<file path="src/rtl/fft8_frame_loader_if.sv">
// Handshake and frame buses between the sample source, the frame loader and the FFT8 core.
// The master side drives samples in and accepts frames out; the slave side is the loader.
interface fft8_frame_loader_if;
  logic         in_valid;
  logic         in_ready;
  logic [31:0]  in_re;
  logic [31:0]  in_im;
  logic         in_last;
  logic         frame_valid;
  logic         frame_ready;
  logic [255:0] A_r;
  logic [255:0] A_i;
  logic [127:0] W_r;
  logic [127:0] W_i;
  logic         frame_err;

  modport master (
    output in_valid, in_re, in_im, in_last, frame_ready,
    input  in_ready, frame_valid, A_r, A_i, W_r, W_i, frame_err
  );

  modport slave (
    input  in_valid, in_re, in_im, in_last, frame_ready,
    output in_ready, frame_valid, A_r, A_i, W_r, W_i, frame_err
  );
endinterface

</file>
<file path="src/rtl/fft8_frame_loader.sv">
// Serial-to-parallel loader for the 8-point FFT: packs complex samples into a two-bank
// ping-pong buffer and presents each full bank as A_r/A_i with the constant N=8 twiddles.
module fft8_frame_loader #(
  parameter bit CHECK_LAST = 1'b1
) (
  input logic                clk,
  input logic                rst,
  fft8_frame_loader_if.slave bus
);
  localparam logic [127:0] TW_RE = {32'hBF3504F3, 32'h00000000, 32'h3F3504F3, 32'h3F800000};
  localparam logic [127:0] TW_IM = {32'hBF3504F3, 32'hBF800000, 32'hBF3504F3, 32'h00000000};

  logic [31:0] re_mem [2][8];
  logic [31:0] im_mem [2][8];
  logic [1:0]  full;
  logic [1:0]  full_next;
  logic        wr_bank;
  logic        rd_bank;
  logic [2:0]  wr_idx;
  logic        err_q;

  logic accept;
  logic consume;
  logic idx_last;
  logic early_last;
  logic missing_last;

  assign bus.in_ready    = ~full[wr_bank];
  assign bus.frame_valid = full[rd_bank];
  assign bus.frame_err   = err_q;
  assign bus.W_r         = TW_RE;
  assign bus.W_i         = TW_IM;

  assign accept       = bus.in_valid & ~full[wr_bank];
  assign consume      = full[rd_bank] & bus.frame_ready;
  assign idx_last     = (wr_idx == 3'd7);
  assign early_last   = CHECK_LAST && bus.in_last && !idx_last;
  assign missing_last = CHECK_LAST && !bus.in_last && idx_last;

  // Read and write banks differ whenever both flags can change, so the updates never collide.
  always_comb begin
    full_next = full;
    if (consume) full_next[rd_bank] = 1'b0;
    if (accept && idx_last) full_next[wr_bank] = 1'b1;
  end

  always_ff @(posedge clk or posedge rst) begin
    if (rst) begin
      for (int b = 0; b < 2; b++) begin
        for (int k = 0; k < 8; k++) begin
          re_mem[1'(b)][3'(k)] <= '0;
          im_mem[1'(b)][3'(k)] <= '0;
        end
      end
      full    <= '0;
      wr_bank <= 1'b0;
      rd_bank <= 1'b0;
      wr_idx  <= '0;
      err_q   <= 1'b0;
    end else begin
      full  <= full_next;
      err_q <= accept && (early_last || missing_last);
      if (accept) begin
        re_mem[wr_bank][wr_idx] <= bus.in_re;
        im_mem[wr_bank][wr_idx] <= bus.in_im;
        if (idx_last) begin
          wr_bank <= ~wr_bank;
          wr_idx  <= '0;
        end else if (early_last) begin
          wr_idx  <= '0;
        end else begin
          wr_idx  <= wr_idx + 3'd1;
        end
      end
      if (consume) rd_bank <= ~rd_bank;
    end
  end

  always_comb begin
    bus.A_r = '0;
    bus.A_i = '0;
    for (int k = 0; k < 8; k++) begin
      bus.A_r[32*k +: 32] = re_mem[rd_bank][3'(k)];
      bus.A_i[32*k +: 32] = im_mem[rd_bank][3'(k)];
    end
  end
endmodule

</file>
<file path="src/flat_wrapper.sv">
// flat-port wrapper written by rule: the top's interface ports become plain ports
module fft8_frame_loader_flat 
#(
  parameter bit CHECK_LAST = 1'b1
)
  (clk, rst, bus_in_valid, bus_in_re, bus_in_im, bus_in_last, bus_frame_ready, bus_in_ready, bus_frame_valid, bus_A_r, bus_A_i, bus_W_r, bus_W_i, bus_frame_err);
  fft8_frame_loader_if bus_i ();
  input logic clk;
  input logic rst;
  input wire logic [$bits(bus_i.in_valid)-1:0] bus_in_valid;
  input wire logic [$bits(bus_i.in_re)-1:0] bus_in_re;
  input wire logic [$bits(bus_i.in_im)-1:0] bus_in_im;
  input wire logic [$bits(bus_i.in_last)-1:0] bus_in_last;
  input wire logic [$bits(bus_i.frame_ready)-1:0] bus_frame_ready;
  output wire logic [$bits(bus_i.in_ready)-1:0] bus_in_ready;
  output wire logic [$bits(bus_i.frame_valid)-1:0] bus_frame_valid;
  output wire logic [$bits(bus_i.A_r)-1:0] bus_A_r;
  output wire logic [$bits(bus_i.A_i)-1:0] bus_A_i;
  output wire logic [$bits(bus_i.W_r)-1:0] bus_W_r;
  output wire logic [$bits(bus_i.W_i)-1:0] bus_W_i;
  output wire logic [$bits(bus_i.frame_err)-1:0] bus_frame_err;
  assign bus_i.in_valid = bus_in_valid;
  assign bus_i.in_re = bus_in_re;
  assign bus_i.in_im = bus_in_im;
  assign bus_i.in_last = bus_in_last;
  assign bus_i.frame_ready = bus_frame_ready;
  assign bus_in_ready = bus_i.in_ready;
  assign bus_frame_valid = bus_i.frame_valid;
  assign bus_A_r = bus_i.A_r;
  assign bus_A_i = bus_i.A_i;
  assign bus_W_r = bus_i.W_r;
  assign bus_W_i = bus_i.W_i;
  assign bus_frame_err = bus_i.frame_err;
  fft8_frame_loader #(.CHECK_LAST(CHECK_LAST)) u_core (.clk(clk), .rst(rst), .bus(bus_i));
endmodule
</file>
<file path="config.mk">
export PLATFORM = asap7
export DESIGN_NAME = fft8_frame_loader_flat
export DESIGN_NICKNAME = d
export VERILOG_FILES = /design/src/rtl/fft8_frame_loader_if.sv /design/src/rtl/fft8_frame_loader.sv /design/src/flat_wrapper.sv
export SDC_FILE = /design/constraint.sdc
export NUM_CORES = 1
export LEC_CHECK = 0
export ABC_AREA = 1
export BUFFER_PORTS_ARGS = -buffer_cell BUFx2_ASAP7_75t_R
export CAP_MARGIN = 15
export CORE_MARGIN = 1.5
export CORE_UTILIZATION = 55
export CORNER = WC
export DETAILED_ROUTE_END_ITERATION = 8
export GPL_TIMING_DRIVEN = 1
export PLACE_DENSITY = 0.86
export SLEW_MARGIN = 20
export SYNTH_ARGS = -nofsm -noshare
export SYNTH_HDL_FRONTEND = slang
export SYNTH_SLANG_ARGS = --single-unit
</file>
<file path="constraint.sdc">
# times in ps, capacitances in fF
create_clock -name clk -period 1631 [get_ports clk]
set_input_delay 163.1 -clock clk [delete_from_list [all_inputs] [get_ports clk]]
set_output_delay 163.1 -clock clk [all_outputs]
set_load 2 [all_outputs]
</file>
-- Word level (Yosys, flattened, before mapping)
Index checks and enable logic that the tools add are counted.
- add/subtract/negate cells: 1
- reductions and logical operators: 13
- div/mod/pow operators: 0
- bitwise gates (word level): 12
- order comparisons: 9
- multipliers: 0
- shifts and indexed selects: 0
- mux-type cells: 24
- eq/ne operators: 1
- operators by type and width (operator ; count):
    $mux W256 ; 7
    $bwmux W512 ; 2
    $demux W256 S1 ; 1
    $demux W32 S3 ; 1
    $mux W32 ; 1
    $logic_and A1 B1 Y1 ; 8
    $mux W1 ; 6
    $mux W3 ; 2
    $ge A2 B2 Y1 const B ; 2
    $ge A4 B4 Y1 const B ; 1
    $lt A1 B2 Y1 const B ; 2
    $lt A4 B1 Y1 const B ; 1
    $mux W2 ; 2
    $not A1 Y1 ; 4
    $not A1 Y2 ; 2
    $not A3 Y4 ; 1
    $reduce_and A2 Y1 ; 2
    $add A3 B1 Y3 const B ; 1
    $eq A3 B3 Y1 const B ; 1
    $and A1 B1 Y1 ; 2
    $and A2 B2 Y2 ; 1
    $demux W1 S1 ; 2
    $ge A1 B1 Y1 const B ; 2
    $logic_not A1 Y1 ; 2
    other kinds (4) ; 4
- bits in writable memories: 0
- bits in latches: 0
- memories: 0
- input bits: 69
- register bits after elaboration: 1032
- bits in read-only memories: 0
- logic and storage cells: 97

-- Depth between registers and ports, before layout
Gate-level depths: netlist of the first run.
- depth after elaboration: 9
- mapped depth: 8
- depth with buffers taken out: 6

-- Worst setup path after synthesis of the first run
OpenSTA, ideal clock, no wires.
- path kind: reg-to-output
- start: register u_core.rd_bank
- end: output bus_A_i[32]
- cell stages (with the launch flop): 6
- arrival: 313.8 ps
- slack: 1154.1 ps
- buffers on the path: 3
- cell sequence: DFFASRHQNx1 > BUFx2 > BUFx2 > BUFx2 > NOR2x1 > AO21x1
- longest elaborated chain between the ends: 4
- ends and longest elaborated chain (item ; line ; RTL):
    start, declared ; fft8_frame_loader.sv:18 ; logic rd_bank;
    start signal, assigned ; fft8_frame_loader.sv:75 ; if (consume) rd_bank <= ~rd_bank;
    $not A1 Y2 (not written as such) ; fft8_frame_loader.sv:84 ; bus.A_i[32*k +: 32] = im_mem[rd_bank][3'(k)];
    $mux W256 (3 in a row) ; -- ;
    end, declared ; flat_wrapper.sv:18 ; output wire logic [$bits(bus_i.A_i)-1:0] bus_A_i;
Every way passes these cells. The select of a mux whose other input is x is not followed.

-- Worst setup path after layout of the first run
- start: register u_core.rd_bank
- end: output bus_A_r[36]
- longest elaborated chain between the ends: 4
- ends and longest elaborated chain (item ; line ; RTL):
    $not A1 Y2 (not written as such) ; fft8_frame_loader.sv:83 ; bus.A_r[32*k +: 32] = re_mem[rd_bank][3'(k)];
    $mux W256 (3 in a row) ; -- ;
    end, declared ; flat_wrapper.sv:17 ; output wire logic [$bits(bus_i.A_r)-1:0] bus_A_r;
Every way passes these cells. The select of a mux whose other input is x is not followed.

==> results.md, run 1 <==
* Predominant post-synthesis flop cell: DFFASRHQNx1_ASAP7_75t_R
* Worst ir drop on vdd at ~2000 uV
* Wire length on M2 at 2.98 mm
* Number of detailed-route iterations in the first pass at 4
* Count of input and output buffers at approximately 330
* Area of the mapped netlist at a little over 400 sq um
* Half-perimeter wire length after placement at around 6.7 mm
* Number of antenna-violating nets in the routed design at 0
* Most frequent cell after synthesis: BUFx2_ASAP7_75t_R
* Type of the worst setup path: reg2out
* Crit Reg-Reg Endpoint: u_core.re_mem[167]
* Number of clock sinks seen by CTS at 520
* Top-level port count at between 800 and 900
* Critical path data arrival time at roughly 830 ps
* Pins over their slew limit at 0
* Floorplan Core Area at about 730 sq um
* Power per Cell Area at approximately 3600 nW/um^2
* Number of distinct library cell variants in the gate-level netlist after synthesis at 24
* Final Power at ~1.6 mW
* Register bit total from synthesis at 520
* Final Wtd Congestion at ~0.54
* Clock slew at reported path FFs at 27 ps
* Share of the core filled with cells in the final layout at between 50% and 60%
* Type of destination of the critical path: output pin
* Cell type with the largest total area after synthesis: DFFASRHQNx1_ASAP7_75t_R
* Initial DRC count at 549
* Hold buffer count at CTS at 0
* Worst min-delay path class: in2reg
* Critical path peak fanout at 65
* Status: complete, no violations
* Transition time at the pin with the least slew margin at between 200 and 300 ps
* Footprint of the multi-input gates at between 150 and 200 sq um
* M3 wire len at 4.46 mm
* ANT cells at 0
* Number of cells traversed by the worst register-to-register path at 9
* Launch point of the critical path: u_core.rd_bank
* Instance count of the mapped netlist at 3,332
* CTS buffer count at 29
* Yosys warns at 3
* Commonest cells post-synth: 611 x BUFx2_ASAP7_75t_R, 524 x INVx1_ASAP7_75t_R, 514 x OAI21x1_ASAP7_75t_R
* Routed WL per cell at 2.25 um
* Setup slack on the worst flop-to-flop path at 788 ps
* Initial core utilization at around 56%
* Post-route setup TNS at 0 ps
* Post-synthesis simple-gate area fraction at about an eighth
* Timing-limited maximum frequency at roughly 1 GHz
* Average footprint of a synthesized cell at between 0.1 and 0.15 sq um
* Via total after detailed routing at roughly 28k
* Part of the cycle the worst path needs at between 60 and 70%
* CTS root buf: BUFx8_ASAP7_75t_R
* Share of cells above drive strength 1 at ~13%
* Aggregate global-route resource usage at a little under an eighth
* Die extent in x at 30.2 um
* Clock tree buffer depth at 3
* Share of the synthesized area in compound gates (AO/OA/AOI/OAI) at a little over a quarter
* Dominant combinational cell family by area after synthesis: compound AO/OA/AOI/OAI gates
* Area share of fa/ha/maj cells after synthesis at 0%
* Unrepaired setup endpoints after global routing: no
* Biggest area contributors in the synthesized netlist: DFFASRHQNx1_ASAP7_75t_R 25%, DFFHQNx1_ASAP7_75t_R 18%, OAI21x1_ASAP7_75t_R 15%, BUFx2_ASAP7_75t_R 11%, NOR2x1_ASAP7_75t_R 9.7%
* Clock insertion delay at the later pin of the skew report at around 140 ps
* Worst hold slack after final layout at 45.5 ps
* Parity-gate share of the synthesized area counting xor and xnor cells at less than 1%
* Total overflow reported by the global router at 0
* PostCTS Resize Cnt at 0
* Number of standard-cell rows in the floorplan at 100
* M4 routed WL at 1.26 mm
* Critical path required time at ~1500 ps
* Number of nets in the final layout at approximately 3.9k
* Final hold violations at 0
* Slew Limit Headroom at 12.7%
* DR DRC count at 0
* CTS H-tree lvls at 1
* Count of filler cells inserted in the layout at between 3k and 4k
* Final setup viols at 0
* Clock tree skew after final layout at approximately 15 ps
* Clock tree from TritonCTS: built
* Termination of the worst setup path: bus_A_r[36]
* Clock period minus worst slack at between 900 and 1000 ps
* Share of flip-flops with an asynchronous set or reset at about half
* Wire length of the first global-routing pass at roughly 14 mm
* Area taken by flip-flops and latches at approximately 170 sq um
* Area share of the leading cell type in the synthesized netlist at about a quarter
* Area after DPL at between 400 and 500 sq um
* Startpoint types: register
* Overall routed net length at approximately 9 mm
* Vias per std cell at 6.75
* LEAKAGE at approximately 4300 nW
* Die outline area at 914 sq um
* Final design instance area without fill at between 400 and 500 sq um
* Vias in the first global route at roughly 25k
* Vertical die dimension at approximately 30 um
* Largest net degree at the start of global routing at 83
* Number of setup buffers added after CTS at 0
* Area Growth Syn to Fin at 7.13%
* Share of synthesized area occupied by flip-flops and latches at 42.8%
* Crit Reg-Reg Startpoint: u_core.wr_bank
* Max-cap check violation count at 0
worst max-delay path, stage by stage (launching register included):
cell	delay, ps
DFFASRHQNx1_ASAP7_75t_R	104
BUFx5_ASAP7_75t_R	109
BUFx5_ASAP7_75t_R	128
BUFx6f_ASAP7_75t_R	91
BUFx16f_ASAP7_75t_R	62
NOR2x1_ASAP7_75t_R	29
AO21x1_ASAP7_75t_R	41
BUFx2_ASAP7_75t_R	39
worst min path at each step:
| stage | cells past startpoint | endpoint | slack, ps | start |
|---|---|---|---|---|
| 6_report | 2 | u_core.im_mem[495] | 46 | bus_in_im[15] |
| 5_1_grt | 2 | u_core.im_mem[495] | 37 | bus_in_im[15] |
| 4_1_cts | 2 | u_core.im_mem[493] | 38 | bus_in_im[13] |
| 3_5_place_dp | 3 | u_core.im_mem[238] | 89 | u_core.im_mem[238] |
| 3_3_place_gp | 3 | u_core.im_mem[231] | 89 | u_core.im_mem[231] |
| 2_1_floorplan | 3 | u_core.im_mem[224] | 87 | u_core.im_mem[224] |
kinds of logic (layout without fill, tap and decap cells):
| family | count (synthesis) | after routing |
|---|---|---|
| buffers and inverters | 1232 | 954 |
| AOI/OAI and AO/OA | 1035 | 1035 |
| and+or+nand+nor | 541 | 541 |
| DFF | 520 | 520 |
| other | 2 | 776 |
| xor gates and xnor gates | 2 | 2 |
layout make-up:
cell class              instances  area share, %
clock inverters                12          0.287
flip-flops and latches        520           40.0
multi-input cells            1578           35.5
repair buffers                372           6.86
well taps                     251           1.67
clock buffers                  41           2.56
tie cells                     776           7.77
inverters                     529           5.36
cells in the final DEF, fill, tap and decap left out, types with 2 or more instances in the layout:
cell                     instances
BUFx2_ASAP7_75t_R              333
INVx3_ASAP7_75t_R                7
AO21x1_ASAP7_75t_R             451
DFFHQNx1_ASAP7_75t_R           256
NOR2x1_ASAP7_75t_R             454
AND2x2_ASAP7_75t_R               5
BUFx24_ASAP7_75t_R               2
OA21x2_ASAP7_75t_R              67
BUFx10_ASAP7_75t_R               6
AND3x1_ASAP7_75t_R               3
INVx5_ASAP7_75t_R                3
OAI21x1_ASAP7_75t_R            514
XOR2x2_ASAP7_75t_R               2
BUFx16f_ASAP7_75t_R             29
AOI21x1_ASAP7_75t_R              3
TIELOx1_ASAP7_75t_R            426
TIEHIx1_ASAP7_75t_R            350
BUFx3_ASAP7_75t_R                7
INVx4_ASAP7_75t_R                6
INVx1_ASAP7_75t_R              522
BUFx6f_ASAP7_75t_R               8
BUFx8_ASAP7_75t_R                8
DFFASRHQNx1_ASAP7_75t_R        264
NAND2x1_ASAP7_75t_R             71
NAND3x2_ASAP7_75t_R              4
BUFx5_ASAP7_75t_R               19
routing by layer:
metal  vias to the layer above  global-route usage, %  part of all wire (%)
M7                           -                      0                     0
M6                           0                      0                     0
M1                        9994                      -                     -
M4                         585                   3.87                    14
M2                       14600                   25.8                    33
M3                        2327                   23.5                    49
M5                           2                   3.28                   5.1
sequential cells by signal (all words and copies together), names as in the netlist:
signal	cells
u_core.bus.frame_err	1
u_core.full	2
u_core.im_mem	256
u_core.rd_bank	1
u_core.re_mem	256
u_core.wr_bank	1
u_core.wr_idx	3
power by group:
group | leakage, nW | total [mW] | switching [mW] | internal [mW]
registers | 1340 | 0.592 | 0.0716 | 0.520
logic | 2660 | 0.781 | 0.463 | 0.315
clock network | 257 | 0.221 | 0.104 | 0.116
per-stage QoR:
stage,setup slack [ps],cells
final,633,4079
after global routing,605,4079
after CTS,658,4073
after detailed placement,794,4020
after global placement,799,4018
after floorplan,184,4106
(Power assumes the default switching activity.)
==> run 2: changes to the inputs <==
clock period = 960 ps   (was 1631 ps; I/O delays follow)
==> run 2 against run 1 <==
Net effect: wire length is 2.8% higher; setup slack got worse by 460 ps; via count is 1.8% higher; clock-buffer cell count increased by 5; total power grew 70%; first-iteration DRC count grew 9.7%; hold slack got worse by 38 ps; sequential power grew 71%; sequential share of layout area shrank 0.58 points; die area stayed put; critical path type unchanged; clock skew grew 4.9 ps; non-clock buffer count is 90 higher.
==> results.md, run 2 (synthesis gave the netlist of run 1 again) <==
* Clock tree buffer depth at 3
* CP max-delay cell: DFFASRHQNx1_ASAP7_75t_R
* Crit Reg-Reg Startpoint: u_core.wr_bank
* Crit Reg-Reg Endpoint: u_core.re_mem[225]
* Number of nets in the final layout at roughly 4k
* Status: complete, no violations
* CTS H-tree lvls at 1
* Critical path data arrival time at 692 ps
* Number of cells traversed by the worst register-to-register path at 12
* Timing-limited maximum frequency at 1.27 GHz
* Termination of the worst setup path: bus_A_r[96]
* Initial core utilization at between 50% and 60%
* Clock period minus worst slack at around 800 ps
* Power per Cell Area at roughly 6100 nW/um^2
* Largest net degree at the start of global routing at between 70 and 80
* Final setup viols at 0
* Number of clock sinks seen by CTS at 520
* Commonest non-fill, non-tap cell in the layout: INVx1_ASAP7_75t_R
* Aggregate global-route resource usage at a little under an eighth
* Cell with the most instances on the worst path: BUFx6f_ASAP7_75t_R
* DR DRC count at 0
* Worst hold slack after final layout at roughly 7 ps
* Count of input and output buffers at around 330
* Number of antenna-violating nets in the routed design at 0
* CTS buffer count at 29
* Launch point of the critical path: u_core.rd_bank
* Setup slack on the worst flop-to-flop path at 264 ps
* Floorplan Core Area at between 700 and 800 sq um
* Share of the core filled with cells in the final layout at 60.4%
* Transition time at the pin with the least slew margin at between 200 and 300 ps
* Clock insertion delay at the later pin of the skew report at approximately 150 ps
* Post-route setup TNS at 0 ps
* Type of the worst setup path: reg2out
* Slew Limit Headroom at about an eighth
* Ordered list of cells on the worst path: BUFx6f -> BUFx6f -> NOR2x1 -> AO21x1 -> BUFx2
* CP peak stage delay at around 130 ps
* Part of the cycle the worst path needs at slightly above 80%
* Clock tree skew after final layout at 20.1 ps
* Vias in the first global route at roughly 25k
* ANT cells at 0
* Overall routed net length at around 9.4 mm
* Half-perimeter wire length after placement at just under 7 mm
* Die outline area at slightly above 900 sq um
* Routed WL per cell at around 2.3 um
* Critical path required time at around 860 ps
* Type of destination of the critical path: output pin
* Post-route worst setup slack at between 150 and 200 ps
* Number of detailed-route iterations in the first pass at 4
* Worst setup slack before clock tree synthesis at 314 ps
* Fraction of power consumed by the clock network at roughly 14%
* Vertical die dimension at approximately 30 um
* Area Growth Syn to Fin at 8.71%
* Clock slew at reported path FFs at 27 ps
* Pins over their slew limit at 0
* Critical path peak fanout at 72
* Clock tree from TritonCTS: built
* Final hold violations at 0
* Share of cells above drive strength 1 at roughly 15%
* Sequential cell fraction of total power at a little under two fifths
* Number of standard-cell rows in the floorplan at 100
* Combinational share of power at 49.3%
* Unrepaired setup endpoints after global routing: no
* Startpoint types: register
* Vias per std cell at about 6.7
* Count of filler cells inserted in the layout at 3,619
* Switching share of power at 40.2%
* Top-level port count at 840
* Top flop regs: u_core.im_mem x256, u_core.re_mem x256, u_core.wr_idx x3
* CTS root buf: BUFx8_ASAP7_75t_R
* Die extent in x at between 30 and 40 um
* Final Wtd Congestion at approximately 0.55
* LEAKAGE at 4340 nW
* Via total after detailed routing at around 28k
* Worst ir drop on vdd at roughly 3600 uV
* Net switching power figure at between 1 and 1.5 mW
* Commonest cells after routing, fill and taps aside: 522 x INVx1_ASAP7_75t_R, 514 x OAI21x1_ASAP7_75t_R, 454 x NOR2x1_ASAP7_75t_R
* Wire length of the first global-routing pass at 14.3 mm
* Total overflow reported by the global router at 0
* Internal cell power at ~1.6 mW
* Worst min-delay path class: in2reg
* Initial DRC count at 602
* Max-cap check violation count at 0
## run 2: power by group through the flow
stage                     clock, mW  combinational, mW  sequential (mW)
after floorplan                   0               1.07             1.01
after global placement            0               1.31             1.02
after detailed placement          0               1.32             1.02
after CTS                     0.373               1.33             1.01
after global routing          0.389               1.41             1.02
final                         0.373               1.34             1.01
## run 2: what timing repair did
item,4_1_cts,5_1_grt
resized for setup,0,0
hold buffers,68,12
setup buffers,0,0
endpoints found under the hold margin,68,15
## run 2: cell type report
cell class | count | area [sq um] | area share (%)
Sequential cell | 520 | 175 | 39.4
Multi-Input combinational cell | 1578 | 155 | 35.0
Timing Repair Buffer | 462 | 36.7 | 8.27
Tie cell | 776 | 33.9 | 7.65
Inverter | 529 | 23.4 | 5.29
Clock buffer | 46 | 11.3 | 2.55
Tap cell | 251 | 7.32 | 1.65
Clock inverter | 6 | 0.889 | 0.201
## run 2: layer usage
| metal | vias to the layer above | GRT usage [%] | part of all wire [%] | wire [um] |
|---|---|---|---|---|
| M2 | 14900 | 26.8 | 32 | 3030 |
| M3 | 2376 | 24.2 | 48 | 4550 |
| M7 | - | 0 | 0 | 0 |
| M5 | 0 | 3.59 | 5.6 | 525 |
| M6 | 0 | 0 | 0 | 0 |
| M1 | 10200 | - | - | - |
| M4 | 588 | 3.46 | 14 | 1330 |
## run 2: critical path: cells and delay by family, from the launching register on
family | cells | cell delay (ps)
DFF | 1 | 131
buffers and inverters | 3 | 217
AOI/OAI and AO/OA | 1 | 48
and+or+nand+nor | 1 | 56
## run 2: how the worst min path moves through the flow
stage / startpoint / to / cells after the start
floorplan: u_core.im_mem[224] / u_core.im_mem[224] / 3
global placement: u_core.re_mem[248] / u_core.re_mem[248] / 3
detailed placement: u_core.re_mem[232] / u_core.re_mem[232] / 3
CTS: bus_in_re[28] / u_core.re_mem[508] / 3
global route: bus_in_im[6] / u_core.im_mem[486] / 3
finish: bus_in_im[6] / u_core.im_mem[486] / 3
## run 2: through the flow
stage | std cells | power (mW) | instance area, sq um
floorplan | 4106 | 2.07 | 442
global placement | 4028 | 2.33 | 423
detailed placement | 4028 | 2.34 | 423
CTS | 4148 | 2.71 | 441
global route | 4168 | 2.82 | 444
finish | 4168 | 2.72 | 444
==> run 3: changes to the inputs <==
clock period = 740 ps   (was 960 ps; I/O delays follow)
==> run 3 against run 2 <==
Net effect: largest cell class unchanged; clock-buffer cell count fell by 3; clock skew fell by 4.6 ps; total power rose by 31%; sequential cell count did not move.
==> results.md, run 3 (synthesis gave the netlist of run 1 again) <==
* Status: complete, no violations
* Timing-limited maximum frequency at roughly 1.4 GHz
* Max-cap check violation count at 0
* CTS root buf: BUFx8_ASAP7_75t_R
* Termination of the worst setup path: bus_A_r[82]
* Number of antenna-violating nets in the routed design at 0
* Type of destination of the critical path: output pin
* Die outline area at between 900 and 1000 sq um
* Crit Reg-Reg Startpoint: u_core.wr_bank
* Routed WL per cell at about 2.3 um
* Die extent in x at 30.2 um
* LEAKAGE at between 4000 and 5000 nW
* Commonest non-fill, non-tap cell in the layout: INVx1_ASAP7_75t_R
* Commonest cells after routing, fill and taps aside: 522 x INVx1_ASAP7_75t_R, 514 x OAI21x1_ASAP7_75t_R, 491 x BUFx2_ASAP7_75t_R
* Non-filler cells in the finished layout at approximately 4.2k
* Transition time at the pin with the least slew margin at around 250 ps
* CTS buffer count at 29
* Cell with the most instances on the worst path: BUFx2_ASAP7_75t_R
* Final design instance area without fill at 450 sq um
* Setup slack on the worst flop-to-flop path at approximately 160 ps
* Final setup viols at 0
* Worst min-delay path class: in2reg
* Top-level port count at 840
* Vias per std cell at roughly 6.7
* Clock slew at reported path FFs at roughly 26 ps
* Number of detailed-route iterations in the first pass at 4
* Critical path required time at ~670 ps
* Critical path data arrival time at around 630 ps
* Clock tree from TritonCTS: built
* Vias in the first global route at about 26k
* Post-route setup TNS at 0 ps
* CP peak stage delay at 131 ps
* Top flop regs: u_core.im_mem x256, u_core.re_mem x256, u_core.wr_idx x3
* Clock period minus worst slack at between 700 and 800 ps
* Clock tree skew after final layout at approximately 15 ps
* Launch point of the critical path: u_core.rd_bank
* Area Growth Syn to Fin at 10.3%
* Clock tree buffer depth at 3
* Half-perimeter wire length after placement at ~7.0 mm
* DP Cell Count at slightly above 4k
* Wire length of the first global-routing pass at 14.5 mm
* Via total after detailed routing at between 20k and 30k
* Aggregate global-route resource usage at about 12%
* Final hold violations at 0
* Share of cells above drive strength 1 at 16.9%
* Crit Reg-Reg Endpoint: u_core.re_mem[130]
* Pins over their slew limit at 0
* Final Power at roughly 3.6 mW
* ANT cells at 0
* Floorplan Core Area at around 730 sq um
* Final Wtd Congestion at around 0.56
* Ordered list of cells on the worst path: BUFx6f -> BUFx2 -> NOR2x1 -> AO21x1 -> BUFx2
* Total overflow reported by the global router at 0
* Worst ir drop on vdd at between 4000 and 5000 uV
* Slew Limit Headroom at 22.0%
* Initial DRC count at 703
* Area after DPL at ~430 sq um
* Power per Cell Area at 7920 nW/um^2
* Part of the cycle the worst path needs at between 90% and 100%
* Vertical die dimension at 30.2 um
* Number of standard-cell rows in the floorplan at 100
* Count of input and output buffers at about 330
* Critical path peak fanout at 64
* Initial core utilization at 55.5%
* Number of cells traversed by the worst register-to-register path at 8
* Startpoint types: register
* Largest net degree at the start of global routing at between 80 and 90
* Overall routed net length at just under 10 mm
* Number of nets in the final layout at ~4.0k
* DR DRC count at 0
* Clock insertion delay at the later pin of the skew report at between 100 and 150 ps
* CP max-delay cell: BUFx2_ASAP7_75t_R
* Number of clock sinks seen by CTS at 520
* Type of the worst setup path: reg2out
* Unrepaired setup endpoints after global routing: no
* CTS H-tree lvls at 1
## run 3: metal layers
metal	wire, um	GRT usage (%)	up-vias
M1	-	-	10300
M2	3110	27.6	15000
M3	4660	24.7	2429
M4	1340	3.64	596
M5	495	3.37	0
M6	0	0	0
M7	0	0	-
## run 3: power breakdown
part           internal, mW  total [mW]  switching, mW
sequential             1.15        1.31          0.161
clock                 0.282       0.516          0.234
combinational         0.706        1.74           1.03
## run 3: per-stage QoR
| step | worst slack (ps) | hold WS, ps | utilization (%) |
|---|---|---|---|
| floorplan | 37.9 | 84.6 | - |
| global placement | 186 | 88.5 | 57.9 |
| detailed placement | 181 | 89.7 | 57.9 |
| CTS | 23.2 | 4.67 | 61.1 |
| global route | 2.52 | 3.79 | 61.3 |
| finish | 32.6 | 12.5 | 61.3 |
## run 3: worst min-delay path by stage
stage / start / cells past startpoint / endpoint / slack [ps]
3_5_place_dp: u_core.im_mem[226] / 3 / u_core.im_mem[226] / 90
6_report: bus_in_im[19] / 4 / u_core.im_mem[499] / 13
5_1_grt: bus_in_re[20] / 4 / u_core.re_mem[500] / 4
2_1_floorplan: bus_in_im[0] / 1 / u_core.im_mem[480] / 85
3_3_place_gp: u_core.re_mem[237] / 3 / u_core.re_mem[237] / 89
4_1_cts: bus_in_im[12] / 4 / u_core.im_mem[492] / 5
## run 3: cell type report
class | instances | area, sq um
fillers | 3574 | 285
flip-flops and latches | 520 | 175
multi-input cells | 1578 | 155
repair buffers | 536 | 41.9
tie cells | 776 | 33.9
inverters | 529 | 23.4
clock buffers | 43 | 12.2
well taps | 251 | 7.32
clock inverters | 10 | 1.37
## run 3: worst max-delay path, delay by kind of cell, from the launching register on
family          cells  cell delay, ps
simple gates        1              53
buf+inv             3             257
flops               1             108
compound gates      1              46
## run 3: what timing repair did
item | 4_1_cts | 5_1_grt
hold endpoints to repair | 164 | 0
gates resized for setup | 0 | 1
setup buffers | 0 | 0
setup endpoints to repair | 0 | 29
hold buffers | 135 | 0
